File: src/rtl/bn_channel_sequencer_pkg.sv
// Shared definitions for the batch-norm channel sequencer.
// Holds the sequencer state encoding, parameter-table select codes and default widths.
package bn_channel_sequencer_pkg;

  localparam int BN_DATA_W = 16;
  localparam int BN_NUM_CH = 16;
  localparam int BN_CH_W   = 4;
  localparam int BN_LEN_W  = 16;

  typedef enum logic [2:0] {
    ST_IDLE  = 3'd0,
    ST_LOAD  = 3'd1,
    ST_ISSUE = 3'd2,
    ST_DRAIN = 3'd3,
    ST_FIN   = 3'd4
  } seq_state_t;

  localparam logic [1:0] CFG_SEL_GAMMA = 2'd0;
  localparam logic [1:0] CFG_SEL_BETA  = 2'd1;
  localparam logic [1:0] CFG_SEL_MEAN  = 2'd2;
  localparam logic [1:0] CFG_SEL_VAR   = 2'd3;

endpackage

File: src/rtl/bn_channel_sequencer_param_table.sv
// Per-channel batch-norm parameter store: NUM_CH x 4 registers, one write port and
// one channel-indexed read port returning all four parameters at once.
module bn_param_table
  import bn_channel_sequencer_pkg::*;
#(
  parameter int DATA_W = BN_DATA_W,
  parameter int NUM_CH = BN_NUM_CH,
  parameter int CH_W   = BN_CH_W
) (
  input  logic              clk,
  input  logic              rst_n,
  input  logic              wr_en,
  input  logic [CH_W-1:0]   wr_ch,
  input  logic [1:0]        wr_sel,
  input  logic [DATA_W-1:0] wr_data,
  input  logic [CH_W-1:0]   rd_ch,
  output logic [DATA_W-1:0] rd_gamma,
  output logic [DATA_W-1:0] rd_beta,
  output logic [DATA_W-1:0] rd_mean,
  output logic [DATA_W-1:0] rd_variance
);

  logic [DATA_W-1:0] mem [NUM_CH][4];

  always_ff @(posedge clk or negedge rst_n) begin
    if (!rst_n) begin
      for (int c = 0; c < NUM_CH; c++) begin
        for (int s = 0; s < 4; s++) begin
          mem[c][s] <= '0;
        end
      end
    end else if (wr_en) begin
      mem[wr_ch][wr_sel] <= wr_data;
    end
  end

  assign rd_gamma    = mem[rd_ch][CFG_SEL_GAMMA];
  assign rd_beta     = mem[rd_ch][CFG_SEL_BETA];
  assign rd_mean     = mem[rd_ch][CFG_SEL_MEAN];
  assign rd_variance = mem[rd_ch][CFG_SEL_VAR];

endmodule

File: src/rtl/bn_channel_sequencer.sv
// Sequences a channel-major activation stream through the BN unit, presenting each
// channel's parameters and only switching them once that channel has fully drained.
module bn_channel_sequencer
  import bn_channel_sequencer_pkg::*;
#(
  parameter int DATA_W = BN_DATA_W,
  parameter int NUM_CH = BN_NUM_CH,
  parameter int CH_W   = BN_CH_W,
  parameter int LEN_W  = BN_LEN_W
) (
  input  logic              clk,
  input  logic              rst_n,
  input  logic              cfg_wr_en,
  input  logic [CH_W-1:0]   cfg_wr_ch,
  input  logic [1:0]        cfg_wr_sel,
  input  logic [DATA_W-1:0] cfg_wr_data,
  input  logic              start,
  input  logic [CH_W:0]     num_ch,
  input  logic [LEN_W-1:0]  elems_per_ch,
  output logic              busy,
  output logic              done,
  input  logic [DATA_W-1:0] in_data,
  input  logic              in_valid,
  output logic              in_ready,
  output logic [DATA_W-1:0] bn_data,
  output logic              bn_valid,
  input  logic              bn_ready,
  output logic [DATA_W-1:0] gamma,
  output logic [DATA_W-1:0] beta,
  output logic [DATA_W-1:0] mean,
  output logic [DATA_W-1:0] variance,
  input  logic [DATA_W-1:0] bn_out_data,
  input  logic              bn_out_valid,
  output logic              bn_out_ready,
  output logic [DATA_W-1:0] out_data,
  output logic              out_valid,
  input  logic              out_ready,
  output logic [CH_W-1:0]   out_ch,
  output logic              out_last
);

  seq_state_t        state, state_next;
  logic [CH_W-1:0]   cur_ch;
  logic [CH_W:0]     num_ch_r;
  logic [LEN_W-1:0]  elems_r;
  logic [LEN_W-1:0]  elems_m1;
  logic [LEN_W-1:0]  issued;
  logic [LEN_W-1:0]  returned;
  logic [DATA_W-1:0] tbl_gamma, tbl_beta, tbl_mean, tbl_variance;
  logic              issue_phase, ret_phase;
  logic              issue_fire, ret_fire;
  logic              last_ch, issue_last, drain_done, empty_run;

  // Table writes are locked out for the whole run so a channel's parameters stay coherent.
  bn_param_table #(
    .DATA_W (DATA_W),
    .NUM_CH (NUM_CH),
    .CH_W   (CH_W)
  ) u_table (
    .clk         (clk),
    .rst_n       (rst_n),
    .wr_en       (cfg_wr_en & ~busy),
    .wr_ch       (cfg_wr_ch),
    .wr_sel      (cfg_wr_sel),
    .wr_data     (cfg_wr_data),
    .rd_ch       (cur_ch),
    .rd_gamma    (tbl_gamma),
    .rd_beta     (tbl_beta),
    .rd_mean     (tbl_mean),
    .rd_variance (tbl_variance)
  );

  assign issue_phase = (state == ST_ISSUE);
  assign ret_phase   = (state == ST_ISSUE) || (state == ST_DRAIN);
  assign busy        = (state == ST_LOAD) || ret_phase;
  assign done        = (state == ST_FIN);

  assign bn_data     = in_data;
  assign bn_valid    = issue_phase & in_valid;
  assign in_ready    = issue_phase & bn_ready;
  assign issue_fire  = bn_valid & bn_ready;

  // Results are only accepted while a channel is in flight; anything else is stale.
  assign out_data     = bn_out_data;
  assign out_valid    = ret_phase & bn_out_valid;
  assign bn_out_ready = ret_phase & out_ready;
  assign ret_fire     = out_valid & out_ready;

  assign elems_m1   = elems_r - LEN_W'(1);
  assign last_ch    = ((CH_W+1)'(cur_ch) + (CH_W+1)'(1)) == num_ch_r;
  assign issue_last = issue_fire && (issued == elems_m1);
  assign drain_done = (returned == elems_r) || (ret_fire && (returned == elems_m1));
  assign empty_run  = (num_ch == '0) || (elems_per_ch == '0);
  assign out_ch     = cur_ch;
  assign out_last   = out_valid && last_ch && (returned == elems_m1);

  always_ff @(posedge clk or negedge rst_n) begin
    if (!rst_n) begin
      state <= ST_IDLE;
    end else begin
      state <= state_next;
    end
  end

  always_comb begin
    state_next = state;
    case (state)
      ST_IDLE:  if (start) state_next = empty_run ? ST_FIN : ST_LOAD;
      ST_LOAD:  state_next = ST_ISSUE;
      ST_ISSUE: if (issue_last) state_next = ST_DRAIN;
      ST_DRAIN: if (drain_done) state_next = last_ch ? ST_FIN : ST_LOAD;
      ST_FIN:   state_next = ST_IDLE;
      default:  state_next = ST_IDLE;
    endcase
  end

  // Counter clears on a channel switch are placed last so they win over a same-cycle return.
  always_ff @(posedge clk or negedge rst_n) begin
    if (!rst_n) begin
      cur_ch   <= '0;
      num_ch_r <= '0;
      elems_r  <= '0;
      issued   <= '0;
      returned <= '0;
      gamma    <= '0;
      beta     <= '0;
      mean     <= '0;
      variance <= '0;
    end else begin
      if (state == ST_LOAD) begin
        gamma    <= tbl_gamma;
        beta     <= tbl_beta;
        mean     <= tbl_mean;
        variance <= tbl_variance;
      end
      if (issue_fire) begin
        issued <= issued + LEN_W'(1);
      end
      if (ret_fire) begin
        returned <= returned + LEN_W'(1);
      end
      if ((state == ST_IDLE) && start) begin
        num_ch_r <= num_ch;
        elems_r  <= elems_per_ch;
        cur_ch   <= '0;
        issued   <= '0;
        returned <= '0;
      end
      if ((state == ST_DRAIN) && drain_done && !last_ch) begin
        cur_ch   <= cur_ch + CH_W'(1);
        issued   <= '0;
        returned <= '0;
      end
    end
  end

endmodule

File: config.mk
export PLATFORM = asap7
export DESIGN_NAME = bn_channel_sequencer
export DESIGN_NICKNAME = d
export VERILOG_FILES = /design/src/rtl/bn_channel_sequencer_pkg.sv /design/src/rtl/bn_channel_sequencer_param_table.sv /design/src/rtl/bn_channel_sequencer.sv
export SDC_FILE = /design/constraint.sdc
export NUM_CORES = 2
export LEC_CHECK = 0
export CAP_MARGIN = 0
export CORE_MARGIN = 1.2
export CORE_UTILIZATION = 49
export CORNER = TC
export DETAILED_ROUTE_END_ITERATION = 7
export DONT_BUFFER_PORTS = 1
export GPL_ROUTABILITY_DRIVEN = 0
export PLACE_DENSITY = 0.66
export SLEW_MARGIN = 20
export SYNTH_ARGS = -nofsm -noshare
export SYNTH_HDL_FRONTEND = slang
export SYNTH_SLANG_ARGS = --single-unit
export TNS_END_PERCENT = 30
File: constraint.sdc
# times in ps, capacitances in fF
create_clock -name clk -period 660 [get_ports clk]
set_input_delay 132 -clock clk [delete_from_list [all_inputs] [get_ports clk]]
set_output_delay 132 -clock clk [all_outputs]
set_load 0.5 [all_outputs]
==> implementation parameters <==
Parameter                              Value

Critical path
  Startpoint kind of the worst setup timing path ... flip-flop
  Type of the worst setup path ... reg -> out
  Top delay family on crit path ... simple AND/OR/NAND/NOR gates
  Critical Path, Cell by Cell ... NOR3x1, OR3x1, OAI21x1, AO32x1, AND2x2, AND5x1
  Type of element capturing the critical path ... primary output
  CP bufs+invs ... 0
  Cell with the largest stage delay on the worst path ... DFFASRHQNx1
  Required @ worst endpoint ... 528 ps
  Crit path largest cell delay ... 127 ps
  Flop2flop setup slack ... 142 ps
  Critical path fanouts, max ... 12
  Data arrival time of the critical path ... 463 ps

Synthesis
  YS warnings ... 1
  Cell variety after synth ... 35
  Share of synthesized area occupied by flip-flops and latches ... 49.4%
  Gate count of the mapped netlist ... 6275
  Main synth FF type ... DFFASRHQNx1
  Post-Synthesis Cell Area ... 881 sq um
  Share of synthesized registers carrying an async set or reset ... 100%
  Average cell area after synthesis ... 0.140 sq um
  #FFs+latches synth ... 1148

Timing
  Final total negative setup slack ... 0 ps
  Worst slew margin ... 15.8%
  Period utilisation layout ... 90.2%
  Setup repair after global routing missed its margin ... false
  Highest clock rate ... 1680 MHz
  Worst-case clock skew ... 11.2 ps
  Final critical-path required period ... 595 ps
  Slew Limit Fails ... 0
  Final worst slack ... 64.8 ps
  Number of failing setup endpoints in the final timing report ... 0
  Worst hold slack after final layout ... 24.5 ps
  Number of endpoints with negative hold slack in the final report ... 0
  Slew at the pin with the worst max-slew slack ... 269 ps

Place
  Number of instances in the placed design ... 7273
  Worst slack at placement ... 143 ps
  Detailed placer's ending HPWL ... 11.9 mm
  Count of input and output buffers ... 0
  DP Area ... 907 sq um

Finish
  Sequential cell area ... 435 sq um
  Total Nets Final ... 7036
  Antenna diode count ... 0
  Layout filler cell count ... 9121
  Most common library cell in the layout ignoring fill and taps ... AO21x1
  Leading cell types in the layout, fill and taps excluded ... 1249 x AO21x1, 1148 x DFFASRHQNx1, 1148 x TIEHIx1
  Share of layout cells above drive strength 1 ... 15.7%
  Area growth from synthesis to layout ... 6.04%
  Non-filler instance count after layout ... 7391
  Final design utilization ... 52.4%
  Final Instance Area ... 934 sq um
  Area of the multi-input gates ... 383 sq um

Detailed routing
  Count of vias placed by the detailed router ... 60.1k
  M2 Wirelength ... 7.69 mm
  Number of vias per cell after detailed routing ... 8.13
  Wire length on M3 ... 10.3 mm
  Remaining design rule violation count ... 0
  Routed len/inst ... 2.83 microns
  Length of routed M4 wiring ... 2.35 mm
  Remaining number of nets flagged by the antenna check after routing ... 0
  Count of TritonRoute iterations in the first routing pass ... 4
  Total length of routed wires ... 20.9 mm
  Starting DRT DRC Count ... 1545

Clocking
  Count of H-tree levels built during CTS ... 3
  Maximum number of buffers from clock root to sink ... 3
  Cell at the root of the clock tree ... BUFx8
  Source-to-sink clock delay at the later pin of the worst-skew pair ... 110 ps
  Number of buffers inserted during clock tree synthesis ... 67
  CTS-repair resized insts ... 0
  Setup Fix Bufs, Post-CTS ... 0
  CTS sink cnt ... 1148
  Post-CTS Hold Fix Bufs ... 0
  Clock transition at the registers of the reported paths ... 17 ps
  Clock tree from TritonCTS ... done

Die
  Placeable core region ... 1780 sq um
  DIE HEIGHT ... 44.8 microns
  Starting Density ... 49.4%
  Number of ports placed on the die boundary ... 190
  Width of the chip ... 44.8 microns
  Number of cell rows ... 156
  Total Die Area ... 2010 sq um

Power
  Pwr Total ... 4.78 mW
  Total power divided by cell area ... 5120 nW/um^2
  Worst-case vdd ir drop ... 0.00342 V
  Reported leakage power ... 764 nW

Run status
  Status ... finished, final reports clean

Global route
  Vias in the first global route ... 51.7k
  Wire length of the first global-routing pass ... 30.9 mm
  Largest net degree at the start of global routing ... 144
  Total grt overflow ... 0
  Total GRT Usage ... 12.1%

Flow run
  Max-cap viol count ... 0

Hold path
  Worst min-delay path category ... in -> async
## cell type report
type | instances | area share (%)
clock buffers | 106 | 2.77
clock inverters | 10 | 0.0967
inverters | 408 | 1.92
multi-input cells | 4106 | 41.0
flip-flops and latches | 1148 | 46.6
well taps | 391 | 1.22
tie cells | 1148 | 5.37
repair buffers | 74 | 1.04
## where the power goes
part / internal [mW] / switching, mW
combinational: 0.506 / 0.442
sequential: 2.10 / 0.187
clock: 0.816 / 0.730
## cells in the mapped netlist, types with 3 or more instances
| library cell | instances | share of area (%) |
|---|---|---|
| XOR2x2 | 27 | 0.49 |
| BUFx2 | 598 | 4.9 |
| AND2x2 | 269 | 2.7 |
| OR2x2 | 8 | 0.079 |
| OA211x2 | 324 | 4.3 |
| AO31x2 | 3 | 0.079 |
| AO21x1 | 1249 | 12 |
| AOI21x1 | 4 | 0.053 |
| AND5x1 | 8 | 0.11 |
| OA21x2 | 231 | 2.7 |
| AND4x1 | 23 | 0.27 |
| NAND2x1 | 356 | 3.5 |
| INVx1 | 408 | 2.0 |
| NAND3x1 | 6 | 0.11 |
| OAI21x1 | 103 | 1.4 |
| OR3x1 | 242 | 2.4 |
| AND3x1 | 204 | 2.0 |
| XNOR2x2 | 40 | 0.73 |
| BUFx5 | 4 | 0.053 |
| DFFASRHQNx1 | 1148 | 49 |
| OR4x1 | 8 | 0.093 |
| NOR3x1 | 4 | 0.073 |
| NOR2x1 | 975 | 9.7 |
| OR5x1 | 9 | 0.12 |
| AO32x1 | 4 | 0.053 |
| BUFx3 | 8 | 0.079 |
## cell families (layout without fill, tap and decap cells)
group | count (synthesis) | in the layout | share of synthesized area [%]
and+or+nand+nor | 2113 | 2113 | 21.2
AOI/OAI and AO/OA | 1926 | 1926 | 21.1
DFF | 1148 | 1148 | 49.4
buffers and inverters | 1020 | 598 | 7.13
xor gates and xnor gates | 67 | 67 | 1.22
other | 1 | 1148 | 0.00496
## flip-flops by register name (all words and copies together), names as in the netlist
signal,cells
returned,16
state,3
issued,16
mean,16
gamma,16
u_table.mem,1024
out_ch,4
beta,16
num_ch_r,5
variance,16
elems_r,16
## layer usage
layer	vias to the layer above	global-route usage [%]	share of wire, %
M5	40	2.08	2.6
M4	318	2.48	11
M6	4	0.208	0.17
M2	34900	30.1	37
M3	3988	24.8	49
M7	-	0	0
M1	20900	-	-
## path summary, 6_finish.rpt
kind	start	end	depth (start not counted)
hold reg to reg	u_table.mem[53]	u_table.mem[53]	2
max in group asynchronous	rst_n	u_table.mem[203]	3
hold / removal	rst_n	issued[2]	1
min in group clk	num_ch[0]	num_ch_r[0]	1
setup reg to reg	out_ch[0]	gamma[1]	9
setup / recovery	out_ch[1]	out_last	6
Power figures use the tool's default switching activity.
